File: config.mk
export PLATFORM = asap7
export DESIGN_NAME = aes_spi_frame
export DESIGN_NICKNAME = d
export VERILOG_FILES = /design/src/rtl/aes_pkg.sv /design/src/rtl/sck_sync.sv /design/src/rtl/aes_spi_frame.sv
export SDC_FILE = /design/constraint.sdc
export NUM_CORES = 1
export LEC_CHECK = 0
export BUFFER_PORTS_ARGS = -buffer_cell BUFx4_ASAP7_75t_R
export CORE_ASPECT_RATIO = 0.6
export CORE_MARGIN = 1
export CORE_UTILIZATION = 49
export CORNER = TC
export DETAILED_ROUTE_END_ITERATION = 10
export GPL_ROUTABILITY_DRIVEN = 0
export PLACE_DENSITY = 0.7
export REMOVE_ABC_BUFFERS = 1
export SLEW_MARGIN = 20
export SYNTH_ARGS = -nofsm -noshare
export SYNTH_HDL_FRONTEND = slang
export SYNTH_SLANG_ARGS = --single-unit
File: constraint.sdc
# times in ps, capacitances in fF
create_clock -name clk -period 3510 [get_ports clk]
set_input_delay 702 -clock clk [delete_from_list [all_inputs] [get_ports clk]]
set_output_delay 702 -clock clk [all_outputs]
set_load 3 [all_outputs]
File: src/rtl/aes_pkg.sv
// Shared types and constants for the AES SPI framing front-end.
package aes_pkg;

  typedef enum logic [1:0] {
    IDLE  = 2'd0,
    SHIFT = 2'd1,
    BUSY  = 2'd2,
    DONE  = 2'd3
  } state_e;

  localparam logic [7:0]  DIR_ENC = 8'h00;
  localparam logic [7:0]  DIR_DEC = 8'hFF;
  localparam int unsigned BLK_W   = 128;
  localparam int unsigned DIR_W   = 8;
  localparam int unsigned STAT_W  = 8;

  typedef struct packed {
    logic       dec;
    logic       k256;
    logic       k192;
    logic       err;
    logic [3:0] rsvd;
  } status_t;

  // Frame length: optional direction byte, message block, key.
  function automatic int unsigned frame_bits(input int unsigned k, input int unsigned inv);
    return (inv == 32'd2) ? (DIR_W + BLK_W + k) : (BLK_W + k);
  endfunction

endpackage

File: src/rtl/sck_sync.sv
// Synchronises sck/sdi/load into clk and produces aligned edge pulses.
// All outputs share a latency of SYNC+1 clk from the pins.
module sck_sync #(
  parameter int unsigned SYNC = 2
) (
  input  logic clk,
  input  logic reset,
  input  logic sck_i,
  input  logic sdi_i,
  input  logic load_i,
  output logic sck_rise_o,
  output logic sck_fall_o,
  output logic sdi_o,
  output logic load_rise_o,
  output logic load_fall_o
);

  logic [SYNC-1:0] sck_q, sdi_q, load_q;
  logic            sck_p_q, load_p_q;

  always_ff @(posedge clk or posedge reset) begin
    if (reset) begin
      sck_q       <= '0;
      sdi_q       <= '0;
      load_q      <= '0;
      sck_p_q     <= 1'b0;
      load_p_q    <= 1'b0;
      sck_rise_o  <= 1'b0;
      sck_fall_o  <= 1'b0;
      sdi_o       <= 1'b0;
      load_rise_o <= 1'b0;
      load_fall_o <= 1'b0;
    end else begin
      sck_q       <= {sck_q[SYNC-2:0], sck_i};
      sdi_q       <= {sdi_q[SYNC-2:0], sdi_i};
      load_q      <= {load_q[SYNC-2:0], load_i};
      sck_p_q     <= sck_q[SYNC-1];
      load_p_q    <= load_q[SYNC-1];
      sck_rise_o  <= sck_q[SYNC-1] & ~sck_p_q;
      sck_fall_o  <= ~sck_q[SYNC-1] & sck_p_q;
      sdi_o       <= sdi_q[SYNC-1];
      load_rise_o <= load_q[SYNC-1] & ~load_p_q;
      load_fall_o <= ~load_q[SYNC-1] & load_p_q;
    end
  end

endmodule

File: src/rtl/aes_spi_frame.sv
// SPI-slave framing front-end for an AES core: shift in {dir, msg, key}, hand off, shift out result.
// Optional status byte ahead of the result when AES_SPI_STATUS_EN is defined.
module aes_spi_frame
  import aes_pkg::*;
#(
  parameter int unsigned K    = 128,
  parameter int unsigned INV  = 2,
  parameter int unsigned SYNC = 2
) (
  input  logic             clk,
  input  logic             reset,
  input  logic             sck,
  input  logic             sdi,
  input  logic             load,
  output logic             sdo,
  output logic             done,
  output logic             core_start,
  output logic [K-1:0]     core_key,
  output logic [BLK_W-1:0] core_msg,
  output logic             core_dec,
  input  logic             core_done,
  input  logic [BLK_W-1:0] core_result
);

  localparam int unsigned FRAME = frame_bits(K, INV);
  localparam int unsigned CW    = $clog2(FRAME + 2);
`ifdef AES_SPI_STATUS_EN
  localparam int unsigned OUTW  = BLK_W + STAT_W;
`else
  localparam int unsigned OUTW  = BLK_W;
`endif

  logic sck_rise, sck_fall, sdi_s, load_rise, load_fall;

  sck_sync #(.SYNC(SYNC)) u_sync (
    .clk         (clk),
    .reset       (reset),
    .sck_i       (sck),
    .sdi_i       (sdi),
    .load_i      (load),
    .sck_rise_o  (sck_rise),
    .sck_fall_o  (sck_fall),
    .sdi_o       (sdi_s),
    .load_rise_o (load_rise),
    .load_fall_o (load_fall)
  );

  state_e           state_q, state_d;
  logic [FRAME-1:0] sreg_q, sreg_d, sreg_nx;
  logic [CW-1:0]    cnt_q, cnt_d, cnt_nx;
  logic [OUTW-1:0]  out_q, out_d, res_val;
  logic             sdo_q, sdo_d, done_q, done_d, start_q, start_d, dec_q, dec_d;
  logic [K-1:0]     key_q, key_d;
  logic [BLK_W-1:0] msg_q, msg_d;
  logic [DIR_W-1:0] dir_b;
  logic             dir_ok, dec_nx;

`ifdef AES_SPI_STATUS_EN
  status_t status;
  logic    err_q, err_d;

  always_comb begin
    status      = '0;
    status.dec  = dec_q;
    status.k256 = (K == 32'd256);
    status.k192 = (K == 32'd192);
    status.err  = err_q;
  end

  assign res_val = {status, core_result};

  always_ff @(posedge clk or posedge reset) begin
    if (reset) err_q <= 1'b0;
    else       err_q <= err_d;
  end
`else
  assign res_val = core_result;
`endif

  always_ff @(posedge clk or posedge reset) begin
    if (reset) begin
      state_q <= IDLE;
      sreg_q  <= '0;
      cnt_q   <= '0;
      out_q   <= '0;
      sdo_q   <= 1'b0;
      done_q  <= 1'b0;
      start_q <= 1'b0;
      dec_q   <= 1'b0;
      key_q   <= '0;
      msg_q   <= '0;
    end else begin
      state_q <= state_d;
      sreg_q  <= sreg_d;
      cnt_q   <= cnt_d;
      out_q   <= out_d;
      sdo_q   <= sdo_d;
      done_q  <= done_d;
      start_q <= start_d;
      dec_q   <= dec_d;
      key_q   <= key_d;
      msg_q   <= msg_d;
    end
  end

  // Shift step applied before the length check so a coincident sck edge counts.
  always_comb begin
    sreg_nx = sreg_q;
    cnt_nx  = cnt_q;
    if (state_q == SHIFT && sck_rise) begin
      sreg_nx = {sreg_q[FRAME-2:0], sdi_s};
      if (cnt_q < CW'(FRAME + 1)) cnt_nx = cnt_q + CW'(1);
    end
    dir_b = sreg_nx[FRAME-1 -: DIR_W];
    if (INV == 32'd2) begin
      dir_ok = (dir_b == DIR_ENC) || (dir_b == DIR_DEC);
      dec_nx = (dir_b == DIR_DEC);
    end else begin
      dir_ok = 1'b1;
      dec_nx = (INV == 32'd1);
    end
  end

  always_comb begin
    state_d = state_q;
    sreg_d  = sreg_q;
    cnt_d   = cnt_q;
    out_d   = out_q;
    sdo_d   = sdo_q;
    done_d  = done_q;
    start_d = 1'b0;
    dec_d   = dec_q;
    key_d   = key_q;
    msg_d   = msg_q;
`ifdef AES_SPI_STATUS_EN
    err_d   = err_q;
`endif
    case (state_q)
      IDLE: begin
        if (load_rise) begin
          cnt_d   = '0;
          state_d = SHIFT;
        end
      end
      SHIFT: begin
        sreg_d = sreg_nx;
        cnt_d  = cnt_nx;
        if (load_fall) begin
          if (cnt_nx == CW'(FRAME) && dir_ok) begin
            key_d   = sreg_nx[K-1:0];
            msg_d   = sreg_nx[K +: BLK_W];
            dec_d   = dec_nx;
            start_d = 1'b1;
            state_d = BUSY;
          end else begin
`ifdef AES_SPI_STATUS_EN
            err_d   = 1'b1;
`endif
            state_d = IDLE;
          end
        end
      end
      BUSY: begin
        if (load_rise) begin
          cnt_d   = '0;
          state_d = SHIFT;
        end else if (core_done) begin
          sdo_d   = res_val[OUTW-1];
          out_d   = res_val << 1;
          done_d  = 1'b1;
          cnt_d   = '0;
`ifdef AES_SPI_STATUS_EN
          err_d   = 1'b0;
`endif
          state_d = DONE;
        end
      end
      DONE: begin
        if (load_rise) begin
          done_d  = 1'b0;
          sdo_d   = 1'b0;
          cnt_d   = '0;
          state_d = SHIFT;
        end else if (sck_fall) begin
          // cnt counts falls already taken; the last fall ends the read-out.
          if (cnt_q == CW'(OUTW - 1)) begin
            done_d  = 1'b0;
            sdo_d   = 1'b0;
            state_d = IDLE;
          end else begin
            sdo_d = out_q[OUTW-1];
            out_d = out_q << 1;
            cnt_d = cnt_q + CW'(1);
          end
        end
      end
      default: state_d = IDLE;
    endcase
  end

  assign sdo        = sdo_q;
  assign done       = done_q;
  assign core_start = start_q;
  assign core_key   = key_q;
  assign core_msg   = msg_q;
  assign core_dec   = dec_q;

endmodule

Yosys cells after proc, flatten, opt, wreduce, memory -nomap -nowiden
Index checks and enable logic that the tools add are counted.

storage, ports and cells
  bits in registers = 676
  input bits = 134
  output and inout port bits = 260
  word-level logic and storage cells = 99

cells by class
  add/sub/neg operators = 1
  order comparisons = 1
  equality and inequality tests = 17
  mux-type cells = 40
  bitwise operators = 8
  reductions and logical operators = 12

operators with widths
  kind                   count
  $mux W128              5
  $mux W264              1
  $pmux W128 S2          1
  $mux W9                8
  $pmux W9 S4            1
  $mux W2                8
  $mux W1                13
  $reduce_and A5 Y1      2
  $add A9 B1 Y9 const B  1
  $eq A9 B7 Y1 const B   1
  $eq A9 B9 Y1 const B   1
  $lt A9 B9 Y1 const B   1
  $ne A3 B2 Y1 const B   3
  $eq A8 B8 Y1 const B   1
  $logic_not A8 Y1       1
  $ne A2 B2 Y1 const B   4
  $pmux W2 S4            1
  $reduce_and A4 Y1      2
  $ne A2 B1 Y1 const B   3
  $reduce_and A6 Y1      1
  $and A1 B1 Y1          4
  $eq A2 B2 Y1 const B   2
  $not A1 Y1             4
  $pmux W1 S2            2
  7 further kinds        8

Logic depth before layout (Yosys ltp)
Gate-level depths: netlist (run 1).

  depth in word-level cells = 9
  gate-level depth with buffers = 12
  gate-level depth less buffers = 7

Modules after synthesis
Synthesis (run 1) repeated with hierarchy kept, for this count alone.

second synthesis, totals
  cell total of the unflattened synthesis = 2740
  area total of the unflattened synthesis = 451.091 sq um

by module, submodules not included
  module         instances  cells each  area each (sq um)
  aes_spi_frame  1          2710        445.040
  sck_sync       1          30          6.051

Worst setup path after synthesis (run 1)
OpenSTA, ideal clock, no wires.

  path type = input -> register
  start point = input port core_done
  end point = register out_q[10]
  setup time = 25.8 ps
  arrival = 896.2 ps
  slack = 2587.9 ps
  cell stages on the path = 7
  path buffers = 3
  cells stage by stage = AND3x1 -> AND3x1 -> AOI21x1 -> BUFx2 -> BUFx2 -> BUFx2 -> AOI21x1

on the way
  cells in the longest elaborated chain, start to end = 2

ends and longest elaborated chain
  element                             line                 RTL
  start, declared                     aes_spi_frame.sv:21  input logic core_done,
  $ne A2 B2 Y1 (no source line)       -
  $reduce_and A6 Y1 (no source line)  -
  end signal, assigned                aes_spi_frame.sv:96  out_q <= out_d;
  end, declared                       aes_spi_frame.sv:51  logic [OUTW-1:0] out_q, out_d, res_val;

No other way between the ends.
A chain may end at the register's enable or synchronous reset.

==> results of run 1 <==
==> worst max-delay path, stage by stage <==
cell	delay (ps)
BUFx4	24
INVx4	32
BUFx6f	54
BUFx3	103
BUFx3	68
BUFx16f	34
BUFx16f	32
BUFx3	79
==> layout by cell type, fill, tap and decap left out, types with 6 or more instances in the layout <==
master	instances
DFFASRHQNx1	675
TIEHIx1	675
BUFx4	393
AOI21x1	388
INVx1	289
OA21x2	275
AO21x1	272
AND2x2	264
NAND2x1	138
OA211x2	126
BUFx16f	34
BUFx3	15
OAI21x1	12
BUFx8	12
AND3x1	11
BUFx24	9
BUFx6f	9
OR3x1	8
BUFx2	8
NOR2x1	7
AND4x1	7
BUFx10	7
OR2x2	6
==> power by group through the flow <==
stage	combinational, mW	clock, mW	sequential, mW
after detailed placement	0.151	0	0.289
after global placement	0.150	0	0.289
final	0.156	0.159	0.284
after floorplan	0.119	0	0.294
after global routing	0.165	0.167	0.287
after CTS	0.151	0.161	0.285
==> metrics by stage <==
step	worst slack, ps	hold slack (ps)
2_1_floorplan	713	46.6
3_3_place_gp	2242	46.9
3_5_place_dp	2241	47.0
4_1_cts	2332	42.4
5_1_grt	2360	43.7
6_report	2376	42.9
==> flip-flops by register name, summed over array words and instances (netlist names), 2 cells and up <==
| register | count |
|---|---|
| cnt_q | 9 |
| u_sync.load_q | 2 |
| state_q | 2 |
| u_sync.sdi_q | 2 |
| core_key | 128 |
| sreg_q | 264 |
| out_q | 127 |
| core_msg | 128 |
| u_sync.sck_q | 2 |
==> metal layers <==
layer / part of all wire / track usage / wire length, um
M4: 0.091 / 0.0275 / 805
M6: 0 / 0 / 0
M5: 0.034 / 0.0196 / 306
M7: 0 / 0 / 0
M3: 0.50 / 0.206 / 4410
M2: 0.38 / 0.252 / 3370
==> final timing paths <==
kind	from	endpoint
setup / recovery	reset	sreg_q[4]$_DFFE_PP0P_
hold / removal	u_sync.sdi_q[1]$_DFF_PP0_	u_sync.sdi_o$_DFF_PP0_
setup reg to reg	state_q[0]$_DFFE_PP0P_	core_key[63]$_DFFE_PP0P_
hold reg to reg	u_sync.sdi_q[1]$_DFF_PP0_	u_sync.sdi_o$_DFF_PP0_
max in group clk	core_done	out_q[47]$_DFFE_PP0P_
min in group asynchronous	reset	out_q[111]$_DFFE_PP0P_
==> logic make-up (layout without fill, tap and decap cells) <==
kind of cell / count (synthesis) / after routing / share of synthesized area
AO/OA/AOI/OAI: 1090 / 1090 / 0.260
XOR/XNOR: 4 / 4 / 0.00144
buffers and inverters: 497 / 786 / 0.0721
flip-flops: 675 / 675 / 0.576
other: 1 / 675 / 0.0000984
AND/OR/NAND/NOR: 452 / 452 / 0.0902
==> layout make-up <==
type	instances	share of cell area
clock buffer	55	0.0259
clock inverter	8	0.00217
inverter	291	0.0244
multi-input combinational	1546	0.299
sequential	675	0.488
tap	216	0.0120
tie	675	0.0564
timing repair buffer	432	0.0919
==> results.txt, run 1 <==
----------------------------------------------------
[Logic synthesis]
  Post-synthesis instance area ... 444 um2
  Biggest area consumer among synthesized cells ... DFFASRHQNx1
  Fraction of the yosys area taken by sequential cells ... 0.576
  Async set-reset flop share out of synthesis ... 1.00
  Flip-flop cell with the highest count after synthesis ... DFFASRHQNx1
  Most common cell in the synthesized netlist ... DFFASRHQNx1
  Warnings from Yosys ... 1
  Synth Instances ... 2719
  Top area cells in the synthesized netlist ... DFFASRHQNx1 (58%), AOI21x1 (10%), OA21x2 (6.3%)
  Most numerous cell types in the synthesized netlist ... DFFASRHQNx1 (675), AOI21x1 (388), INVx1 (290)
  Mean instance size in the synthesized netlist ... 0.163 um2
  Top-area cell type share of the netlist area ... 0.576
  Count of different cell masters after synthesis ... 37
  Post-synthesis register bit count ... 675

[Critical path]
  Worst-case reg-to-reg path depth ... 11
  Worst R2R Setup Slack ... 2604 ps
  Worst setup SP type ... input port
  Critical path required time ... 3623 ps
  Critical setup path kind ... input port to async pin
  Data arrival time of the critical path ... 1247 ps
  Critical path fanouts, max ... 82
  Kind of capture point of the worst setup path ... async pin

[Layout]
  Total area of sequential cells ... 256 um2
  Number of nets in the final layout ... 3791
  Final cell count without fillers ... 3898
  Multi-input gate area in the final layout ... 157 um2
  Post-layout util ... 0.581
  Cell area after layout ... 524 um2
  Diode insertion count for antenna repair ... 0
  Fraction of final layout cells sized beyond drive strength 1 ... 0.320
  Filler Cell Count ... 4633
  Area overhead of the layout relative to synthesis ... 17.9%

[Route]
  Overall routed net length ... 8890 um
  DRC ... 0
  Number of DRC markers in iteration 0 ... 695
  Via count normalized by instance count ... 7.30
  Final antenna-violating net count ... 0
  Detailed-router iteration count before antenna repair ... 4
  Detailed-route via count ... 28.4k
  WL/cell ... 2.28 um

[STA]
  Layout Skew ... 10.6 ps
  Part of the cycle the worst path needs ... 0.323
  Setup repair after global routing missed its margin ... no
  Relative slew margins ... 0.104
  Transition at the pin with the smallest max-transition slack ... 287 ps
  Aggregate negative setup slack ... 0 ps
  Post-route minimum period ... 1134 ps
  Final setup vio count ... 0
  Final slew viol count ... 0
  Final hold violation count ... 0
  Highest clock rate ... 882 MHz

[Place]
  I/O Buffers ... 393
  Dpl hpwl ... 5770 um
  Post-Place Cell Area ... 505 um2
  # placed instances ... 3824

[Floorplan]
  Width of the die ... 40.9 um
  Initial standard-cell utilization of the core ... 0.493
  FP Rows ... 86
  Ports ... 394
  Die height ... 25.3 um
  CORE AREA ... 902 um2
  Area of the die ... 1040 um2

[Power]
  Clock power frac ... 0.265
  Cell Int Power ... 386 uW
  Power consumption ... 599 uW
  Combinational power share ... 0.261
  Leakage power figure ... 452 nW
  IR drop worst, VDD ... 0.793 mV
  Fraction of power spent switching nets ... 0.355
  Switching pwr ... 213 uW
  Sequential Power Share ... 0.474
  Ratio of total power to cell area ... 1140 nW/um2

[Clock tree]
  Maximum buffer depth of the clock tree ... 3
  Clock Sinks ... 675
  Max H-tree Level ... 2
  Count of buffers added by post-CTS timing repair for setup ... 0
  Clock-pin slew reported for the worst setup and hold paths after clock tree synthesis ... 18 ps
  Clock Latency Late Sink ... 94 ps
  TritonCTS clock tree ... built
  CTS Hold Bufs ... 0
  Root cell of the clock tree ... BUFx8
  Number of buffers created by CTS ... 36
  Gates resized, CTS repair ... 0

[Job]
  Max-capacitance violation count ... 0

[Run status]
  Status ... complete, no violations

[GRT]
  Wire length of the first global-routing pass ... 14000 um
  Remaining global-route overflow ... 0
  Vias in the first global route ... 25.5k
  Global Route Usage Sum ... 0.102
  Largest net degree at the start of global routing ... 158

[Worst hold path]
  Classification of the worst-slack hold path ... register to register
  Hold-critical path depth ... 1

----------------------------------------------------
No activity file was read; power rests on OpenSTA's default activity.
==> inputs of run 2 (changes only) <==
--- a/config.mk
+++ b/config.mk
@@ -12,7 +12,7 @@
 export CORNER = TC
 export DETAILED_ROUTE_END_ITERATION = 10
 export GPL_ROUTABILITY_DRIVEN = 0
-export PLACE_DENSITY = 0.7
+export PLACE_DENSITY = 0.73
 export REMOVE_ABC_BUFFERS = 1
 export SLEW_MARGIN = 20
 export SYNTH_ARGS = -nofsm -noshare
==> constraint.sdc (replaced) <==
# times in ps, capacitances in fF
create_clock -name clk -period 930 [get_ports clk]
set_input_delay 186 -clock clk [delete_from_list [all_inputs] [get_ports clk]]
set_output_delay 186 -clock clk [all_outputs]
set_load 3 [all_outputs]
==> results.txt, run 2 (synthesis gave the netlist of run 1 again) <==
----------------------------------------------------
[STA]
  Post-route minimum period ... 701 ps
  Final setup vio count ... 0 (unchanged)
  Part of the cycle the worst path needs ... 0.754
  Setup repair after global routing missed its margin ... no (unchanged)
  Highest clock rate ... 1430 MHz
  Layout Skew ... 10.1 ps (was 10.6 ps)
  Final slew viol count ... 0 (unchanged)
  Worst setup slack after layout ... 229 ps (was 2376 ps)
  Transition at the pin with the smallest max-transition slack ... 284 ps (was 287 ps)
  Relative slew margins ... 0.114 (was 0.104)
  Aggregate negative setup slack ... 0 ps (unchanged)
  Worst hold-check slack ... 46.5 ps (was 42.9 ps)
  Final hold violation count ... 0 (unchanged)

[Critical path]
  Depth of the critical timing path with buffers and inverters included ... 9 (was 8)
  Most numerous cell on the critical path ... BUFx6f (was BUFx3)
  Largest incremental delay on the critical path ... 98 ps (was 103 ps)
  Buffers and inverters on the worst path ... 3 (was 8)
  Delay-heaviest family, CP ... simple AND/OR/NAND/NOR gates (was buffers and inverters)
  Critical path's slowest cell ... DFFASRHQNx1 (was BUFx3)
  Worst setup SP type ... register (was input port)
  Terminus of the critical flop-to-flop path ... core_key[53]$_DFFE_PP0P_ (was core_key[63]$_DFFE_PP0P_)
  Worst R2R Setup Slack ... 229 ps (was 2604 ps)
  Cell Chain, Critical Path ... INVx1 > OR3x1 > OR5x1 > OAI21x1 > AND4x1 > BUFx6f > BUFx6f > AO21x1 > OA21x2 (was BUFx4 > INVx4 > BUFx6f > BUFx3 > BUFx3 > BUFx16f > BUFx16f > BUFx3)
  Reg2reg start ... state_q[1]$_DFFE_PP0P_ (was state_q[0]$_DFFE_PP0P_)
  Critical path fanouts, max ... 103 (was 82)
  Kind of capture point of the worst setup path ... register (was async pin)
  Critical path required time ... 1002 ps (was 3623 ps)
  Critical setup path kind ... register to register (was input port to async pin)
  Data arrival time of the critical path ... 773 ps (was 1247 ps)
  Worst-case reg-to-reg path depth ... 9 (was 11)

[Floorplan]
  Initial standard-cell utilization of the core ... 0.493 (unchanged)
  FP Rows ... 86 (unchanged)
  CORE AREA ... 902 um2 (unchanged)
  Die height ... 25.3 um (unchanged)
  Area of the die ... 1040 um2 (unchanged)
  Width of the die ... 40.9 um (unchanged)
  Ports ... 394 (unchanged)

[Route]
  Via count normalized by instance count ... 7.32 (was 7.30)
  Final antenna-violating net count ... 0 (unchanged)
  Number of DRC markers in iteration 0 ... 936 (was 695)
  Detailed-route via count ... 28.5k (was 28.4k)
  DRC ... 0 (unchanged)
  Overall routed net length ... 9010 um (was 8890 um)
  WL/cell ... 2.31 um (was 2.28 um)
  Detailed-router iteration count before antenna repair ... 4 (unchanged)

[GRT]
  Vias in the first global route ... 25.3k (was 25.5k)
  Global Route Usage Sum ... 0.103 (was 0.102)
  Remaining global-route overflow ... 0 (unchanged)
  Largest net degree at the start of global routing ... 161 (was 158)
  Wire length of the first global-routing pass ... 14000 um (about the same)

[Run status]
  Status ... complete, no violations (unchanged)

[Clock tree]
  Root cell of the clock tree ... BUFx8 (unchanged)
  TritonCTS clock tree ... built (unchanged)
  Clock-pin slew reported for the worst setup and hold paths after clock tree synthesis ... 20 ps (was 18 ps)
  Clock Latency Late Sink ... 96 ps (was 94 ps)
  Count of buffers added by post-CTS timing repair for setup ... 0 (unchanged)
  Max H-tree Level ... 2 (unchanged)
  Clock Sinks ... 675 (unchanged)
  Number of buffers created by CTS ... 35 (was 36)
  Gates resized, CTS repair ... 0 (unchanged)
  CTS Hold Bufs ... 0 (unchanged)
  Maximum buffer depth of the clock tree ... 3 (unchanged)

[Worst hold path]
  Hold-critical path depth ... 1 (unchanged)
  Classification of the worst-slack hold path ... register to register (unchanged)
  Worst hold path endpoint ... u_sync.sck_q[1]$_DFF_PP0_ (was u_sync.sdi_o$_DFF_PP0_)
  Origin of the worst min-delay path ... u_sync.sck_q[0]$_DFF_PP0_ (was u_sync.sdi_q[1]$_DFF_PP0_)

[Layout]
  Max reg flops ... 264 (unchanged)
  Cell area after layout ... 523 um2 (was 524 um2)
  Number of nets in the final layout ... 3794 (was 3791)
  Commonest cells after routing, fill and taps aside ... DFFASRHQNx1 (675), TIEHIx1 (675), BUFx4 (393), AOI21x1 (388), INVx1 (289) (unchanged)
  Diode insertion count for antenna repair ... 0 (unchanged)
  Largest Register ... sreg_q (unchanged)
  Area overhead of the layout relative to synthesis ... 17.6% (was 17.9%)
  Fraction of final layout cells sized beyond drive strength 1 ... 0.321 (was 0.320)

[Job]
  Max-capacitance violation count ... 0 (unchanged)

[Power]
  Leakage power figure ... 450 nW (was 452 nW)
  Power consumption ... 2.24 mW (was 599 uW)
  IR drop worst, VDD ... 2.13 mV (was 0.793 mV)
  Ratio of total power to cell area ... 4290 nW/um2 (was 1140 nW/um2)

[Place]
  I/O Buffers ... 393 (unchanged)
  Dpl hpwl ... 6010 um (was 5770 um)
  Worst setup slack after placement ... 234 ps (was 2241 ps)
  Post-Place Cell Area ... 505 um2 (about the same)

----------------------------------------------------
run 2: worst reg2reg max path: stages (launching register included):
cell and delay, ps:
DFFASRHQNx1 98, INVx1 55, OR3x1 84, OR5x1 66
OAI21x1 12, AND4x1 46, BUFx6f 51, BUFx6f 152
AO21x1 94, OA21x2 22
run 2: per-layer routing:
metal	routed length [um]	up-vias	GRT usage
M1	-	10181	-
M2	3380	16266	0.255
M3	4370	1692	0.202
M4	857	407	0.0271
M5	402	2	0.0258
M6	0	0	0
M7	0	-	0
run 2: cell type report:
cell class	instances	area, um2
Tap cell	216	6.30
Timing Repair Buffer	436	47.5
Sequential cell	675	256
Clock buffer	45	12.1
Tie cell	675	29.5
Clock inverter	15	2.06
Inverter	291	12.8
Fill cell	4514	379
Multi-Input combinational cell	1546	157
run 2: per-stage QoR:
step / utilization / std cells
detailed placement: 0.561 / 3832
global route: 0.580 / 3899
global placement: 0.561 / 3832
finish: 0.580 / 3899
CTS: 0.576 / 3892
floorplan: - / 3187
run 2: worst max path at each step:
stage | from | endpoint | slack, ps
final | state_q[1]$_DFFE_PP0P_ | core_key[53]$_DFFE_PP0P_ | 229
after global routing | state_q[1]$_DFFE_PP0P_ | core_msg[38]$_DFFE_PP0P_ | 208
after CTS | state_q[0]$_DFFE_PP0P_ | core_key[21]$_DFFE_PP0P_ | 228
after detailed placement | state_q[0]$_DFFE_PP0P_ | core_key[1]$_DFFE_PP0P_ | 234
after global placement | state_q[0]$_DFFE_PP0P_ | core_key[0]$_DFFE_PP0P_ | 247
after floorplan | state_q[1]$_DFFE_PP0P_ | core_dec$_DFFE_PP0P_ | -1867
run 2: report_power, final:
part	internal [mW]	switching (mW)	total, mW
clock	0.281	0.300	0.581
combinational	0.201	0.389	0.590
sequential	0.949	0.122	1.07
total	1.43	0.811	2.24
==> inputs of run 3 (changes only) <==
--- a/config.mk
+++ b/config.mk
@@ -5,6 +5,7 @@
 export SDC_FILE = /design/constraint.sdc
 export NUM_CORES = 1
 export LEC_CHECK = 0
+export ABC_AREA = 1
 export BUFFER_PORTS_ARGS = -buffer_cell BUFx4_ASAP7_75t_R
 export CORE_ASPECT_RATIO = 0.6
 export CORE_MARGIN = 1
@@ -12,7 +13,7 @@
 export CORNER = TC
 export DETAILED_ROUTE_END_ITERATION = 10
 export GPL_ROUTABILITY_DRIVEN = 0
-export PLACE_DENSITY = 0.73
+export PLACE_DENSITY = 0.7
 export REMOVE_ABC_BUFFERS = 1
 export SLEW_MARGIN = 20
 export SYNTH_ARGS = -nofsm -noshare
==> constraint.sdc (replaced) <==
# times in ps, capacitances in fF
create_clock -name clk -period 689 [get_ports clk]
set_input_delay 137.8 -clock clk [delete_from_list [all_inputs] [get_ports clk]]
set_output_delay 137.8 -clock clk [all_outputs]
set_load 3 [all_outputs]
==> results.txt, run 3 <==
----------------------------------------------------
[Run status]
  Status ... complete, no violations (unchanged)

[Route]
  Number of DRC markers in iteration 0 ... 813 (was 936)
  Final antenna-violating net count ... 0 (unchanged)
  DRC ... 0 (unchanged)
  Detailed-router iteration count before antenna repair ... 6 (was 4)
  Highest signal layer in the routed design ... M6
  M2 WL ... 3980 um (was 3380 um)
  Detailed-route via count ... 31.8k (was 28.5k)
  M3 Wirelength ... 4740 um (was 4370 um)
  WL/cell ... 2.24 um (was 2.31 um)
  WL M4 ... 953 um (was 857 um)
  Via count normalized by instance count ... 7.06 (was 7.32)
  Overall routed net length ... 10100 um (was 9010 um)

[Place]
  Dpl hpwl ... 6850 um (was 6010 um)
  I/O Buffers ... 393 (unchanged)

[Power]
  Leakage power figure ... 420 nW (was 450 nW)
  Switching pwr ... 624 uW (was 811 uW)
  Fraction of power spent switching nets ... 0.347 (was 0.361)
  Ratio of total power to cell area ... 3110 nW/um2 (was 4290 nW/um2)
  Clock power frac ... 0.465 (was 0.259)
  IR drop worst, VDD ... 2.37 mV (was 2.13 mV)
  Power consumption ... 1.80 mW (was 2.24 mW)
  Sequential Power Share ... 0.372 (was 0.478)
  Cell Int Power ... 1.17 mW (was 1.43 mW)
  Combinational power share ... 0.163 (was 0.263)

[STA]
  Layout Skew ... 11.0 ps (was 10.1 ps)
  Final setup vio count ... 0 (unchanged)
  Setup repair after global routing missed its margin ... no (unchanged)
  Highest clock rate ... 1680 MHz (was 1430 MHz)
  Post-route minimum period ... 595 ps (was 701 ps)
  Relative slew margins ... 0.142 (was 0.114)
  Final hold violation count ... 0 (unchanged)
  Transition at the pin with the smallest max-transition slack ... 274 ps (was 284 ps)
  Part of the cycle the worst path needs ... 0.863 (was 0.754)
  Final slew viol count ... 0 (unchanged)
  Aggregate negative setup slack ... 0 ps (unchanged)
  Worst hold-check slack ... 46.0 ps (was 46.5 ps)

[Layout]
  Largest Register ... sreg_q (unchanged)
  Area overhead of the layout relative to synthesis ... 16.4% (was 17.6%)
  Commonest cells after routing, fill and taps aside ... DFFASRHQNx1 (675), TIEHIx1 (675), NOR2x1 (534), AO21x1 (521), INVx1 (418) (was DFFASRHQNx1 (675), TIEHIx1 (675), BUFx4 (393), AOI21x1 (388), INVx1 (289))
  Max reg flops ... 264 (unchanged)
  Fraction of final layout cells sized beyond drive strength 1 ... 0.131 (was 0.321)
  Diode insertion count for antenna repair ... 0 (unchanged)
  Number of nets in the final layout ... 4380 (was 3794)
  Post-layout util ... 0.579 (was 0.580)
  Filler Cell Count ... 5204 (was 4514)

[Logic synthesis]
  Warnings from Yosys ... 1 (unchanged)
  Mean instance size in the synthesized netlist ... 0.150 um2 (was 0.163 um2)
  Synth Instances ... 3306 (was 2719)
  Flip-flop cell with the highest count after synthesis ... DFFASRHQNx1 (unchanged)
  Biggest area consumer among synthesized cells ... DFFASRHQNx1 (unchanged)
  Count of different cell masters after synthesis ... 31 (was 37)
  Most numerous cell types in the synthesized netlist ... DFFASRHQNx1 (675), NOR2x1 (534), AO21x1 (521) (was DFFASRHQNx1 (675), AOI21x1 (388), INVx1 (290))
  Top-area cell type share of the netlist area ... 0.516 (was 0.576)
  Post-synthesis register bit count ... 675 (unchanged)
  Async set-reset flop share out of synthesis ... 1.00 (unchanged)
  Top area cells in the synthesized netlist ... DFFASRHQNx1 (52%), NOR2x1 (9.4%), AO21x1 (9.2%) (was DFFASRHQNx1 (58%), AOI21x1 (10%), OA21x2 (6.3%))
  Most common cell in the synthesized netlist ... DFFASRHQNx1 (unchanged)
  Fraction of the yosys area taken by sequential cells ... 0.516 (was 0.576)
  Post-synthesis instance area ... 496 um2 (was 444 um2)

[Critical path]
  Delay-heaviest family, CP ... simple AND/OR/NAND/NOR gates (unchanged)
  Largest incremental delay on the critical path ... 80 ps (was 98 ps)
  Data arrival time of the critical path ... 679 ps (was 773 ps)
  Worst setup SP type ... register (unchanged)
  Buffers and inverters on the worst path ... 3 (unchanged)
  Kind of capture point of the worst setup path ... register (unchanged)
  Crit. Startpoint ... state_q[1]$_DFFE_PP0P_ (unchanged)
  Critical setup path kind ... register to register (unchanged)
  Critical path required time ... 773 ps (was 1002 ps)
  Most numerous cell on the critical path ... NAND2x1 (was BUFx6f)
  Critical path fanouts, max ... 55 (was 103)
  Cell Chain, Critical Path ... INVx2 > NOR2x1 > NAND2x2 > NOR2x2 > INVx4 > OAI21x1 > NAND2x1 > NOR2x1 > NAND2x1 > NOR2x2 > BUFx10 > NAND3x1 > NAND2x1 (was INVx1 > OR3x1 > OR5x1 > OAI21x1 > AND4x1 > BUFx6f > BUFx6f > AO21x1 > OA21x2)
  Reg2reg start ... state_q[1]$_DFFE_PP0P_ (unchanged)
  Critical path's slowest cell ... DFFASRHQNx1 (unchanged)

[Clock tree]
  Maximum buffer depth of the clock tree ... 3 (unchanged)
  Number of buffers created by CTS ... 35 (unchanged)
  CTS Hold Bufs ... 0 (unchanged)
  Gates resized, CTS repair ... 0 (unchanged)
  Root cell of the clock tree ... BUFx8 (unchanged)
  Clock Sinks ... 675 (unchanged)
  Clock-pin slew reported for the worst setup and hold paths after clock tree synthesis ... 21 ps (was 20 ps)
  TritonCTS clock tree ... built (unchanged)
  Count of buffers added by post-CTS timing repair for setup ... 0 (unchanged)
  Clock Latency Late Sink ... 96 ps (about the same)
  Max H-tree Level ... 2 (unchanged)

[GRT]
  Wire length of the first global-routing pass ... 15600 um (was 14000 um)
  Remaining global-route overflow ... 0 (unchanged)
  Vias in the first global route ... 28.1k (was 25.3k)
  Global Route Usage Sum ... 0.104 (was 0.103)
  Largest net degree at the start of global routing ... 92 (was 161)

[Worst hold path]
  Classification of the worst-slack hold path ... register to register (unchanged)
  Origin of the worst min-delay path ... u_sync.sck_q[0]$_DFF_PP0_ (unchanged)

[Floorplan]
  Die height ... 26.6 um (was 25.3 um)
  Ports ... 394 (unchanged)
  Width of the die ... 43.1 um (was 40.9 um)
  FP Rows ... 90 (was 86)
  Initial standard-cell utilization of the core ... 0.498 (was 0.493)
  Area of the die ... 1150 um2 (was 1040 um2)
  CORE AREA ... 997 um2 (was 902 um2)

[Job]
  Max-capacitance violation count ... 0 (unchanged)

----------------------------------------------------
[run 3: cell types whose count changed in the layout (fill, tap and decap cells not counted), moves of 9 or more]
cell,before,now
AND2x2,264,10
AND3x1,11,2
AO21x1,272,521
AOI21x1,388,6
BUFx3,21,34
BUFx6f,10,23
INVx1,289,418
NAND2x1,138,288
NAND3x1,0,262
NOR2x1,7,534
OA211x2,126,0
OA21x2,275,6
OAI21x1,12,311
[run 3: layout make-up]
type,count,area (um2),area share
inverters,428,19.1,0.0330
clock inverters,6,0.962,0.00167
clock buffers,55,14.3,0.0248
tie cells,675,29.5,0.0511
repair buffers,460,48.8,0.0845
well taps,226,6.59,0.0114
flip-flops and latches,675,256,0.443
multi-input cells,1971,203,0.351
[run 3: final timing paths]
kind                                             endpoint  slack [ps]  depth (start not counted)
worst max-delay path            core_msg[102]$_DFFE_PP0P_          94                         13
worst min-delay path            u_sync.sck_q[1]$_DFF_PP0_          46                          1
worst max register to register  core_msg[102]$_DFFE_PP0P_          94                         13
worst min register to register  u_sync.sck_q[1]$_DFF_PP0_          46                          1
max in group asynchronous           out_q[97]$_DFFE_PP0P_         405                          3
min in group asynchronous           out_q[43]$_DFFE_PP0P_          62                          2
[run 3: logic make-up (layout without fill, tap and decap cells)]
logic type,Yosys count,count (layout),share of synthesized area
and+or+nand+nor,1107,1107,0.235
AOI/OAI and AO/OA,856,856,0.171
DFF,675,675,0.516
buffers and inverters,659,949,0.0760
xor gates and xnor gates,8,8,0.00259
other,1,675,0.0000881
[run 3: power by group through the flow]
stage	logic (mW)	registers [mW]	clock network (mW)
2_1_floorplan	0.213	0.696	0
3_3_place_gp	0.288	0.686	0
3_5_place_dp	0.289	0.686	0
4_1_cts	0.290	0.669	0.848
5_1_grt	0.311	0.668	0.879
6_report	0.294	0.668	0.836
[run 3: routing by layer]
| metal | vias up | global-route usage |
|---|---|---|
| M1 | 11629 | - |
| M2 | 18030 | 0.262 |
| M3 | 1687 | 0.201 |
| M4 | 398 | 0.0305 |
| M5 | 8 | 0.0213 |
| M6 | 0 | 0.00177 |
| M7 | - | 0 |
[run 3: metrics by stage]
step,cell area [um2],instances,setup WS [ps]
3_5_place_dp,562,4433,109
2_1_floorplan,507,3749,-4447
3_3_place_gp,562,4433,120
5_1_grt,578,4496,71.8
6_report,578,4496,94.2
4_1_cts,577,4494,107
